==> src/rtl/pipe_pkg.sv <==
// Shared definitions for the elastic pipeline stage: state codes and default bundle widths.
package pipe_pkg;

    // Default widths of the data bundle (pc, operands, imm, alu result) and the control bundle.
    localparam int PIPE_DATA_W = 32;
    localparam int PIPE_CTRL_W = 8;

    // Stage occupancy states; the numeric code equals the number of entries held.
    typedef enum logic [1:0] {
        ST_EMPTY = 2'd0,
        ST_ONE   = 2'd1,
        ST_FULL  = 2'd2
    } pipe_state_t;

endpackage

==> src/rtl/pipe_slot.sv <==
// One storage slot of the skid stage: a data bundle plus a control bundle.
// The control bundle can be cleared on its own so a squashed entry can never
// assert a write enable, while the data bundle is simply left in place.
module pipe_slot #(
    parameter int DATA_W = 32,
    parameter int CTRL_W = 8
) (
    input  logic              clk,
    input  logic              rst,
    input  logic              load,
    input  logic              clr_ctrl,
    input  logic [DATA_W-1:0] d_data,
    input  logic [CTRL_W-1:0] d_ctrl,
    output logic [DATA_W-1:0] q_data,
    output logic [CTRL_W-1:0] q_ctrl
);

    logic [DATA_W-1:0] r_data;
    logic [CTRL_W-1:0] r_ctrl;

    // Capture the data bundle on load; it is never cleared except by reset.
    always_ff @(posedge clk or posedge rst) begin
        if (rst) begin
            r_data <= '0;
        end else if (load) begin
            r_data <= d_data;
        end
    end

    // Capture the control bundle on load; a clear takes priority and zeroes it.
    always_ff @(posedge clk or posedge rst) begin
        if (rst) begin
            r_ctrl <= '0;
        end else if (clr_ctrl) begin
            r_ctrl <= '0;
        end else if (load) begin
            r_ctrl <= d_ctrl;
        end
    end

    assign q_data = r_data;
    assign q_ctrl = r_ctrl;

endmodule

==> src/rtl/pipe_skid_stage.sv <==
// Elastic pipeline stage register with valid/ready handshake, a two-entry skid
// buffer so ready can be registered without losing throughput, a synchronous
// flush for branch/jump squash and a saturating count of squashed entries.
module pipe_skid_stage
    import pipe_pkg::*;
#(
    parameter int DATA_W = PIPE_DATA_W,
    parameter int CTRL_W = PIPE_CTRL_W,
    parameter int CNT_W  = 8
) (
    input  logic              clk,
    input  logic              rst,
    input  logic              flush,
    input  logic              in_valid,
    output logic              in_ready,
    input  logic [DATA_W-1:0] in_data,
    input  logic [CTRL_W-1:0] in_ctrl,
    output logic              out_valid,
    input  logic              out_ready,
    output logic [DATA_W-1:0] out_data,
    output logic [CTRL_W-1:0] out_ctrl,
    output logic [1:0]        occupancy,
    output logic [CNT_W-1:0]  drop_count
);

    localparam logic [CNT_W+1:0] CNT_MAX = {2'b00, {CNT_W{1'b1}}};

    pipe_state_t       r_state;
    pipe_state_t       w_next_state;
    logic              r_in_ready;
    logic [CNT_W-1:0]  r_drop_count;

    logic              w_in_fire;
    logic              w_out_fire;
    logic              w_out_valid;
    logic              w_load_main;
    logic              w_load_skid;
    logic              w_main_from_skid;

    logic [DATA_W-1:0] w_main_d_data;
    logic [CTRL_W-1:0] w_main_d_ctrl;
    logic [DATA_W-1:0] w_main_q_data;
    logic [CTRL_W-1:0] w_main_q_ctrl;
    logic [DATA_W-1:0] w_skid_q_data;
    logic [CTRL_W-1:0] w_skid_q_ctrl;

    logic [1:0]        w_drop_add;
    logic [CNT_W+1:0]  w_drop_sum;

    assign w_out_valid = (r_state != ST_EMPTY);
    assign w_in_fire   = in_valid & r_in_ready;
    assign w_out_fire  = w_out_valid & out_ready;

    // Next-state and slot-load decisions; flush empties the stage regardless of handshakes.
    always_comb begin
        w_next_state     = r_state;
        w_load_main      = 1'b0;
        w_load_skid      = 1'b0;
        w_main_from_skid = 1'b0;
        if (flush) begin
            w_next_state = ST_EMPTY;
        end else begin
            case (r_state)
                ST_EMPTY: begin
                    if (w_in_fire) begin
                        w_next_state = ST_ONE;
                        w_load_main  = 1'b1;
                    end
                end
                ST_ONE: begin
                    if (w_in_fire && w_out_fire) begin
                        w_load_main = 1'b1;
                    end else if (w_in_fire) begin
                        w_next_state = ST_FULL;
                        w_load_skid  = 1'b1;
                    end else if (w_out_fire) begin
                        w_next_state = ST_EMPTY;
                    end
                end
                ST_FULL: begin
                    if (w_out_fire) begin
                        w_next_state     = ST_ONE;
                        w_load_main      = 1'b1;
                        w_main_from_skid = 1'b1;
                    end
                end
                default: begin
                    w_next_state = ST_EMPTY;
                end
            endcase
        end
    end

    // State register.
    always_ff @(posedge clk or posedge rst) begin
        if (rst) begin
            r_state <= ST_EMPTY;
        end else begin
            r_state <= w_next_state;
        end
    end

    // Ready is registered from the next state, so the skid slot absorbs the one in-flight entry.
    always_ff @(posedge clk or posedge rst) begin
        if (rst) begin
            r_in_ready <= 1'b1;
        end else begin
            r_in_ready <= (w_next_state != ST_FULL);
        end
    end

    // Entries lost to a flush: everything held except what leaves this cycle, plus any accepted input.
    assign w_drop_add = 2'(r_state) - {1'b0, w_out_fire} + {1'b0, w_in_fire};
    assign w_drop_sum = {2'b00, r_drop_count} + {{CNT_W{1'b0}}, w_drop_add};

    // Saturating drop counter, updated only on flush cycles.
    always_ff @(posedge clk or posedge rst) begin
        if (rst) begin
            r_drop_count <= '0;
        end else if (flush) begin
            r_drop_count <= (w_drop_sum > CNT_MAX) ? {CNT_W{1'b1}} : w_drop_sum[CNT_W-1:0];
        end
    end

    assign w_main_d_data = w_main_from_skid ? w_skid_q_data : in_data;
    assign w_main_d_ctrl = w_main_from_skid ? w_skid_q_ctrl : in_ctrl;

    pipe_slot #(.DATA_W(DATA_W), .CTRL_W(CTRL_W)) u_main_slot (
        .clk      (clk),
        .rst      (rst),
        .load     (w_load_main),
        .clr_ctrl (flush),
        .d_data   (w_main_d_data),
        .d_ctrl   (w_main_d_ctrl),
        .q_data   (w_main_q_data),
        .q_ctrl   (w_main_q_ctrl)
    );

    pipe_slot #(.DATA_W(DATA_W), .CTRL_W(CTRL_W)) u_skid_slot (
        .clk      (clk),
        .rst      (rst),
        .load     (w_load_skid),
        .clr_ctrl (flush),
        .d_data   (in_data),
        .d_ctrl   (in_ctrl),
        .q_data   (w_skid_q_data),
        .q_ctrl   (w_skid_q_ctrl)
    );

    assign in_ready   = r_in_ready;
    assign out_valid  = w_out_valid;
    assign out_data   = w_main_q_data;
    assign out_ctrl   = w_main_q_ctrl & {CTRL_W{w_out_valid}};
    assign occupancy  = 2'(r_state);
    assign drop_count = r_drop_count;

endmodule

==> config.mk <==
export PLATFORM = asap7
export DESIGN_NAME = pipe_skid_stage
export DESIGN_NICKNAME = d
export VERILOG_FILES = /design/src/rtl/pipe_pkg.sv /design/src/rtl/pipe_slot.sv /design/src/rtl/pipe_skid_stage.sv
export SDC_FILE = /design/constraint.sdc
export NUM_CORES = 1
export LEC_CHECK = 0
export BUFFER_PORTS_ARGS = -buffer_cell BUFx2_ASAP7_75t_R
export CAP_MARGIN = 20
export CORE_MARGIN = 2
export CORE_UTILIZATION = 45
export CORNER = TC
export CTS_BUF_LIST = BUFx16f_ASAP7_75t_R
export DETAILED_ROUTE_END_ITERATION = 10
export GPL_TIMING_DRIVEN = 0
export HOLD_SLACK_MARGIN = 8.0
export PLACE_DENSITY = 0.77
export SKIP_CTS_REPAIR_TIMING = 1
export SLEW_MARGIN = 0
export SYNTH_ARGS = -nofsm -noshare
export SYNTH_HDL_FRONTEND = slang
export SYNTH_SLANG_ARGS = --single-unit
==> constraint.sdc <==
# times in ps, capacitances in fF
create_clock -name clk -period 440 [get_ports clk]
set_input_delay 88 -clock clk [delete_from_list [all_inputs] [get_ports clk]]
set_output_delay 88 -clock clk [all_outputs]
set_load 3 [all_outputs]
# Word-level counts from Yosys, hierarchy flattened
# Index checks and enable logic that the tools add are counted.
# totals
in_bits	45
wordCells	46
output_inout_bits	52
ff_bits	91
# op_classes
reduce_logical	5
bitwise	3
eq_ne	3
addsub	3
muxes	24
n_lt_le_gt_ge	1
# ops
op	n
$mux W8	6
$mux W32	1
$mux W2	6
$add A8 B2 Y9	1
$gt A9 B8 Y1 const B	1
$mux W1	9
$and A8 B8 Y8	1
$pmux W2 S3	1
$reduce_bool A2 Y1	3
$pmux W1 S3	1
$add A2 B1 Y2	1
$and A1 B1 Y1	2
$eq A2 B1 Y1 const B	1
$eq A2 B2 Y1 const B	1
$logic_not A2 Y1	1
$ne A2 B2 Y1 const B	1
$sub A2 B1 Y2	1
$logic_and A1 B1 Y1	1

# Logic depth before layout (Yosys ltp)
# Gate-level depths: netlist of run 1.
# depth
ltp_word	8
mapped_depth	11
mapped_depth_nobuf	10

# Cells and area by module
# Synthesis of run 1 repeated with hierarchy kept, for this count alone.
# hier_totals
hier_cells	613
hier_area_um2	76.487
# modules_own_cells
mod	n_inst	area_per_inst_um2	cells_each
pipe_slot	2	28.446	212
pipe_skid_stage	1	19.596	189

# Worst setup path after synthesis of run 1
# OpenSTA, ideal clock, no wires.
# synth_timing
kind	input-to-reg
from	in out_ready
to	reg r_drop_count[0], in the netlist drop_count[0]
stages	10
n_path_buf	0
arrival_ps	348.0
slack_ps	73.2
path_cell_list	AND2x2 AO21x1 XNOR2x2 OR2x2 FAx1 NAND2x1 OR4x1 INVx1 OR4x1 OA21x2
# synth_between
elab_chain_len	6
# synth_rtl
element	line_no	source
from (decl)	pipe_skid_stage.sv:19	input logic out_ready,
$and A1 B1 Y1 *	pipe_skid_stage.sv:52	assign w_out_fire = w_out_valid & out_ready;
$sub A2 B1 Y2 *	pipe_skid_stage.sv:113	assign w_drop_add = 2'(r_state) - {1'b0, w_out_fire} + {1'b0, w_in_fire};
$add A2 B1 Y2 *	pipe_skid_stage.sv:113	
$add A8 B2 Y9 *	pipe_skid_stage.sv:114	assign w_drop_sum = {2'b00, r_drop_count} + {{CNT_W{1'b0}}, w_drop_add};
$gt A9 B8 Y1	pipe_skid_stage.sv:121	r_drop_count <= (w_drop_sum > CNT_MAX) ? {CNT_W{1'b1}} : w_drop_sum[CNT_W-1:0];
$mux W8 *	pipe_skid_stage.sv:121	
to (signal assigned)	pipe_skid_stage.sv:121	
to (decl)	pipe_skid_stage.sv:31	logic [CNT_W-1:0] r_drop_count;
# Mark *: on every way between the ends. The rest lies on a longest branch, timed or not.
# A chain may end at the register's enable or synchronous reset.

# Worst setup path in the final report of run 1
# layout_timing
from	reg r_state[0], in the netlist occupancy[0]
to	reg r_drop_count[0], in the netlist drop_count[0]
# layout_between
elab_chain_len	7
# layout_rtl
element	line_no	source
from (decl)	pipe_skid_stage.sv:28	pipe_state_t r_state;
from (signal assigned)	pipe_skid_stage.sv:99	r_state <= w_next_state;
$reduce_bool A2 Y1	pipe_skid_stage.sv:50	assign w_out_valid = (r_state != ST_EMPTY);
$and A1 B1 Y1	pipe_skid_stage.sv:52	
$sub A2 B1 Y2 *	pipe_skid_stage.sv:113	
$add A2 B1 Y2 *	pipe_skid_stage.sv:113	
$add A8 B2 Y9 *	pipe_skid_stage.sv:114	
$gt A9 B8 Y1	pipe_skid_stage.sv:121	
$mux W8 *	pipe_skid_stage.sv:121	
# Marks and branches as above.

==> run metrics, run 1 <==
outcome=complete, no violations; predominant post-synthesis flop cell=DFFASRHQNx1; power density cells=9320 nW/um^2; worst r2r dst=drop_count[0]; global-route usage over all layers=6.65%; Num CTS Buffers=9; vias in the first global route=4,497; CTS Buffer Depth=2; H-tree depth=3; 1st-iter DRT viols=124; area leader, netlist=DFFASRHQNx1; CTS tree=built; total grt overflow=0; Slew headroom=77.9%; CP bufs+invs=1; router iterations before antenna repair=4; CP max stage cell=DFFASRHQNx1; synth cell count leaders=91 x DFFASRHQNx1, 82 x NOR2x1, 57 x INVx1; pin count of the biggest net entering global routing=40; fillers=801; ys async rst share=100%; Final Core Density=57.7%; final net count=714; Hold Fails Final Rpt=0; Port Buf Inserts=95; DP Wirelength=1.08 mm; f_max=2530 MHz; MaxCap Viol Count=0; share of layout cells above drive strength 1=33.7%; worst vdd ir=0.00322 V; Final setup viols=0; CP Class=flip-flop to flip-flop; crit path time final=395 ps; vias=4,738; crit path DAT=425 ps; # DRC=0; LEAKAGE=62.9 nW; M4 wire len=141 um; Yosys top cell area share=50.5%; WL final=1.44 mm; core footprint=149 sq um; Synth Instances=470; setup tns final=0 ps; Top Ports=97; Ant. Diodes=0; Syn Std Cell Area=68.3 sq um; cell with the most instances after synthesis=DFFASRHQNx1; YS warnings=1; Site Rows=45; Distinct cells, synth=27; crit end category=flip-flop; root buf cell=BUFx16f; Avg Inst Size Synth=0.145 sq um; clock sink count=91; R2R Setup Slk=45 ps; Yosys reg bits=91; Slew Viols, Final=0; wire length on M2=519 um; Worst Setup Start Kind=flip-flop; Crit path max-delay family=simple AND/OR/NAND/NOR gates; Critical Path, Cell by Cell=AND2x2, AO21x1, XNOR2x2, OR2x2, FAx1, NAND2x1, OR4x1, INVx1, OR4x1, OA21x2; Initial Util=45.9%; reg2reg start=occupancy[0]; RSZ-0062 raised after global routing=no; Worst Reg-to-Reg Cells=10; worst-path fanout max=7; Slew @ Worst Pin=70.6 ps; critical path's most frequent cell=OR4x1; average vias per placed instance=6.21; first-pass GRT wire length=2.29 mm; Die Height=16.3 um; required time worst endpoint=470 ps; CTS clk-pin slew, worst paths=13 ps; Worst Skew=5.44 ps; sequential cell area fraction in the yosys report=50.5%; routed length per instance=1.88 um; die area=266 sq um; area added between synthesis and finish=25.9%; DR WL M3=687 um; GP Congestion=0.547; leading post-synthesis cells by cell area=DFFASRHQNx1 51%, NOR2x1 11%, AO21x1 6.7%; crit share post-route=89.7%; worst-skew pair later-pin latency=50 ps; Final ANT Viol Nets=0; min-delay worst type=primary input to async pin; Die Wd=16.3 um; Critical Path Max Stage Delay=83 ps
cell families (layout without fill, tap and decap cells):
logic type	Yosys count	after routing	share of synthesized area, %
compound gates	137	137	19.9
xor+xnor	3	3	0.705
fa+ha+maj	1	1	0.299
buf+inv	87	200	9.09
flops	91	91	50.5
other cells	1	91	0.0640
simple gates	150	150	19.4
flip-flops by register name (all words and copies together), names as in the netlist:
| register | cells |
|---|---|
| drop_count | 8 |
| u_main_slot.q_ctrl | 8 |
| occupancy | 2 |
| u_main_slot.q_data | 32 |
| u_skid_slot.q_ctrl | 8 |
| in_ready | 1 |
| u_skid_slot.q_data | 32 |
power by group:
part / internal [W] / leakage, nW / switching (W)
clock: 0.000145 / 5.01 / 0.0000974
combinational: 0.000119 / 41.7 / 0.000107
sequential: 0.000283 / 16.2 / 0.0000494
total: 0.000547 / 62.9 / 0.000254
cell usage in the layout, fill, tap and decap left out, types with 3 or more instances in the layout:
cell and n:
INVx1 57, BUFx16f 9, BUFx2 102, OR4x1 8, INVx2 5, TIEHIx1 91, XNOR2x2 3, BUFx4f 3
BUFx3 7, NOR2x1 82, AND3x1 11, BUFx6f 5, OA21x2 34, AO21x2 34, OR2x2 5, BUFx12f 5
NAND2x1 38, DFFASRHQNx1 91, AND2x2 6, AO21x1 52, INVx3 4, AOI21x1 3, AO22x1 8
how the worst max path moves through the flow:
stage                 startpoint            end  slack (ps)  depth (start not counted)
global placement             rst       in_ready        -103                          2
detailed placement     out_ready  drop_count[0]          25                         11
floorplan                    rst       in_ready           5                          1
CTS                 occupancy[0]  drop_count[0]          48                         10
finish              occupancy[0]  drop_count[0]          45                         10
global route        occupancy[0]  drop_count[0]          37                         10
metal layers:
layer | up-vias | share of wire [%] | global-route usage (%)
M3 | 271 | 48 | 12.7
M2 | 2585 | 36 | 14.4
M7 | - | 0 | 0
M6 | 0 | 0 | 0
M5 | 0 | 6.2 | 2.90
M4 | 76 | 9.8 | 2.62
M1 | 1806 | - | -
cell type report:
type                       count  area, sq um  share of cell area (%)
inverter                      60         2.73                    3.17
multi-input combinational    291         27.5                    32.0
timing repair buffer          97         7.80                    9.07
tap                           90         2.62                    3.05
clock inverter                 7        0.437                   0.509
sequential                    91         34.5                    40.1
clock buffer                   9         2.89                    3.36
buffer                        27         3.51                    4.09
tie                           91         3.98                    4.63
metrics by stage:
step           hold WS (ps)  total power (W)  std cells  area, sq um  setup slack (ps)
3_5_place_dp           65.5         0.000564        747         82.7              25.4
2_1_floorplan          59.3         0.000504        560         72.2              4.71
5_1_grt                50.2         0.000829        763         86.0              36.6
3_3_place_gp           62.1         0.000559        745         81.8              -103
6_report               50.1         0.000802        763         86.0              45.2
4_1_cts                51.0         0.000807        763         86.0              48.1
Power figures use the tool's default switching activity.
==> run 2: changes to the inputs <==
- CORE_UTILIZATION: 45 -> 37
- PLACE_DENSITY: 0.77 -> 0.67
==> run metrics, run 2 (same netlist as run 1, synthesis figures left out) <==
clock sink count=91; worst hold slack=52.5 ps; CTS Buffer Depth=2; crit share post-route=88.4%; CTS tree=built; Slew @ Worst Pin=68.5 ps; core footprint=179 sq um; LEAKAGE=62.7 nW; DP Worst Slack=27.1 ps; worst r2r dst=drop_count[0]; worst-path fanout max=7; commonest cells after routing, fill and taps aside=102 x BUFx2, 91 x DFFASRHQNx1, 91 x TIEHIx1, 82 x NOR2x1, 57 x INVx1; Num CTS Buffers=9; worst-skew pair later-pin latency=48 ps; final net count=714; Hold Fails Final Rpt=0; Site Rows=49; MaxCap Viol Count=0; average vias per placed instance=6.14; crit path time final=389 ps; M4 wire len=139 um; Top Ports=97; Die Wd=17.6 um; post-layout worst setup margin=51.2 ps; outcome=complete, no violations; reg2reg start=occupancy[0]; Worst Setup Start Kind=flip-flop; Worst Skew=4.10 ps; Final ANT Viol Nets=0; Die Height=17.6 um; Slew Viols, Final=0; 1st-iter DRT viols=66; root buf cell=BUFx16f; Slew headroom=78.6%; crit path DAT=420 ps; CP Class=flip-flop to flip-flop; H-tree depth=3; Design Power=0.000804 W; global-route usage over all layers=5.98%; GP Congestion=0.551; Worst Reg-to-Reg Cells=10; Design Area, Final=86.1 sq um; Initial Util=38.2%; register area=34.5 sq um; WL final=1.51 mm; placed inst area=82.8 sq um; # DRC=0; vias in the first global route=4,463; f_max=2570 MHz; die area=309 sq um; worst vdd ir=0.00237 V; pin count of the biggest net entering global routing=39; share of layout cells above drive strength 1=33.7%; most common cell after layout, fill and taps aside=BUFx2; DP Wirelength=1.12 mm; R2R Setup Slk=51 ps; power density cells=9330 nW/um^2; CTS clk-pin slew, worst paths=12 ps; wire length on M2=596 um; first-pass GRT wire length=2.35 mm; multi-input logic area=27.5 sq um; min-delay worst type=primary input to async pin; total grt overflow=0; vias=4,733; DR WL M3=683 um; routed length per instance=1.95 um; crit end category=flip-flop; Ant. Diodes=0; Final Core Density=48.2%; Final setup viols=0; RSZ-0062 raised after global routing=no; router iterations before antenna repair=4; required time worst endpoint=471 ps; fillers=924; area added between synthesis and finish=26.1%; Port Buf Inserts=95
[run 2: critical path, stage by stage (launching register included)]
cell and delay [ps]:
DFFASRHQNx1 83, AND2x2 34, AO21x1 22, XNOR2x2 39, OR2x2 26, FAx1 29, NAND2x1 21, OR4x1 53
INVx1 23, OR4x1 21, OA21x2 21
[run 2: layout make-up]
type	count	share of cell area, %
clock buffer	9	3.35
tap	98	3.32
timing repair buffer	97	8.92
tie	91	4.62
inverter	60	3.17
clock inverter	7	0.508
buffer	27	4.08
sequential	91	40.1
multi-input combinational	291	32.0
[run 2: metrics by stage]
| stage | TNS [ps] | cells |
|---|---|---|
| after floorplan | 0 | 560 |
| after global placement | -121 | 753 |
| after detailed placement | 0 | 755 |
| after CTS | 0 | 771 |
| after global routing | 0 | 771 |
| final | 0 | 771 |
[run 2: worst max-delay path by stage]
stage	slack, ps	endpoint	startpoint	cells after the start
6_report	51	drop_count[0]	occupancy[0]	10
5_1_grt	36	drop_count[0]	occupancy[0]	10
4_1_cts	51	drop_count[0]	occupancy[0]	10
3_5_place_dp	27	drop_count[0]	out_ready	11
3_3_place_gp	-121	in_ready	rst	2
2_1_floorplan	5	in_ready	rst	1
[run 2: routing by layer]
metal | share of wire (%) | up-vias | global-route usage, %
M1 | - | 1806 | -
M2 | 40 | 2622 | 13.1
M3 | 45 | 241 | 11.2
M4 | 9.2 | 64 | 2.59
M5 | 5.8 | 0 | 2.60
M6 | 0 | 0 | 0
M7 | 0 | - | 0
[run 2: where the power goes]
group	internal (W)	switching, W	leakage, nW
sequential	0.000283	0.0000489	16.2
combinational	0.000119	0.000107	41.5
clock	0.000145	0.000100	5.01
total	0.000547	0.000256	62.7
==> run 3: changes to the inputs <==
- PLACE_DENSITY: 0.67 -> 0.65
- clock period: 440 -> 460 ps (I/O delays scaled with it)
==> run metrics, run 3 (same netlist as run 1, synthesis figures left out) <==
RSZ-0062 raised after global routing=no; core footprint=179 sq um; R2R Setup Slk=70 ps; crit path DAT=419 ps; worst r2r dst=drop_count[0]; worst-path fanout max=7; Worst Skew=4.56 ps; DP Wirelength=1.13 mm; Ant. Diodes=0; power density cells=8970 nW/um^2; Slew @ Worst Pin=84.2 ps; # DRC=0; routed length per instance=1.96 um; vias=4,822; Final setup viols=0; GP Congestion=0.549; CTS tree=built; Initial Util=38.2%; placed inst area=82.7 sq um; M4 wire len=162 um; WL final=1.51 mm; Port Buf Inserts=95; clock sink count=91; global-route usage over all layers=6.05%; min-delay worst type=primary input to async pin; CTS Buffer Depth=2; crit end category=flip-flop; Slew Viols, Final=0; total grt overflow=0; commonest cells after routing, fill and taps aside=102 x BUFx2, 91 x DFFASRHQNx1, 91 x TIEHIx1, 82 x NOR2x1, 56 x INVx1; critical path's most frequent cell=OR4x1; LEAKAGE=62.6 nW; die area=309 sq um; final net count=714; pin count of the biggest net entering global routing=37; wire length on M2=590 um; Hold Fails Final Rpt=0; Design Area, Final=86.1 sq um; DP Worst Slack=42.6 ps; CP max stage cell=DFFASRHQNx1; CTS clk-pin slew, worst paths=12 ps; vias in the first global route=4,584; first-pass GRT wire length=2.36 mm; Worst Reg-to-Reg Cells=10; router iterations before antenna repair=2; outcome=complete, no violations; Slew headroom=73.7%; Die Wd=17.6 um; Critical Path Max Stage Delay=83 ps; average vias per placed instance=6.25; worst hold slack=58.0 ps; post-layout worst setup margin=69.8 ps; Die Height=17.6 um; Worst Setup Start Kind=flip-flop; CP Class=flip-flop to flip-flop; crit path time final=390 ps; required time worst endpoint=489 ps; Top Ports=97; Crit path max-delay family=simple AND/OR/NAND/NOR gates; share of layout cells above drive strength 1=33.9%; Final ANT Viol Nets=0; Site Rows=49; Num CTS Buffers=9; f_max=2560 MHz; area added between synthesis and finish=26.1%; MaxCap Viol Count=0; most common cell after layout, fill and taps aside=BUFx2; H-tree depth=3; root buf cell=BUFx16f; 1st-iter DRT viols=86; crit share post-route=84.8%; Critical Path, Cell by Cell=AND2x2, AO21x1, XNOR2x2, OR2x2, FAx1, NAND2x1, OR4x1, INVx1, OR4x1, OA21x2; CP bufs+invs=1; worst vdd ir=0.00218 V; DR WL M3=673 um; reg2reg start=occupancy[0]; worst-skew pair later-pin latency=49 ps
==> run 3: area by class of cell <==
cell class / instances / area (sq um)
repair buffers: 97 / 7.57
clock inverters: 7 / 0.525
fillers: 931 / 92.5
plain buffers: 27 / 3.51
clock buffers: 9 / 2.89
multi-input cells: 291 / 27.5
well taps: 98 / 2.86
inverters: 60 / 2.73
flip-flops and latches: 91 / 34.5
tie cells: 91 / 3.98
==> run 3: per-stage QoR <==
| step | utilization [%] | total power, W | std cells | TNS (ps) |
|---|---|---|---|---|
| 3_5_place_dp | 46.3 | 0.000540 | 755 | 0 |
| 3_3_place_gp | 45.9 | 0.000536 | 753 | -104 |
| 4_1_cts | 48.2 | 0.000779 | 771 | 0 |
| 2_1_floorplan | - | 0.000482 | 560 | 0 |
| 5_1_grt | 48.2 | 0.000799 | 771 | 0 |
| 6_report | 48.2 | 0.000773 | 771 | 0 |
==> run 3: layer usage <==
layer	GRT usage, %	up-vias	share of wire [%]
M6	0	0	0
M7	0	-	0
M2	13.6	2656	39
M3	11.0	292	45
M4	2.60	68	11
M5	2.69	0	5.5
M1	-	1806	-
==> run 3: worst register-to-register path, stage delays in order, from the launching register on <==
cell         delay, ps
DFFASRHQNx1         83
AND2x2              34
AO21x1              22
XNOR2x2             39
OR2x2               26
FAx1                29
NAND2x1             20
OR4x1               53
INVx1               22
OR4x1               22
OA21x2              21
==> run 3: power breakdown <==
| group | switching (W) | internal (W) |
|---|---|---|
| Sequential | 0.0000463 | 0.000271 |
| Clock | 0.0000986 | 0.000140 |
| Combinational | 0.000103 | 0.000114 |
==> run 3: worst max path at each step <==
| stage | start | end | depth (start not counted) |
|---|---|---|---|
| finish | occupancy[0] | drop_count[0] | 10 |
| floorplan | rst | in_ready | 1 |
| CTS | occupancy[0] | drop_count[0] | 10 |
| detailed placement | out_ready | drop_count[0] | 11 |
| global route | occupancy[0] | drop_count[0] | 10 |
| global placement | rst | in_ready | 2 |
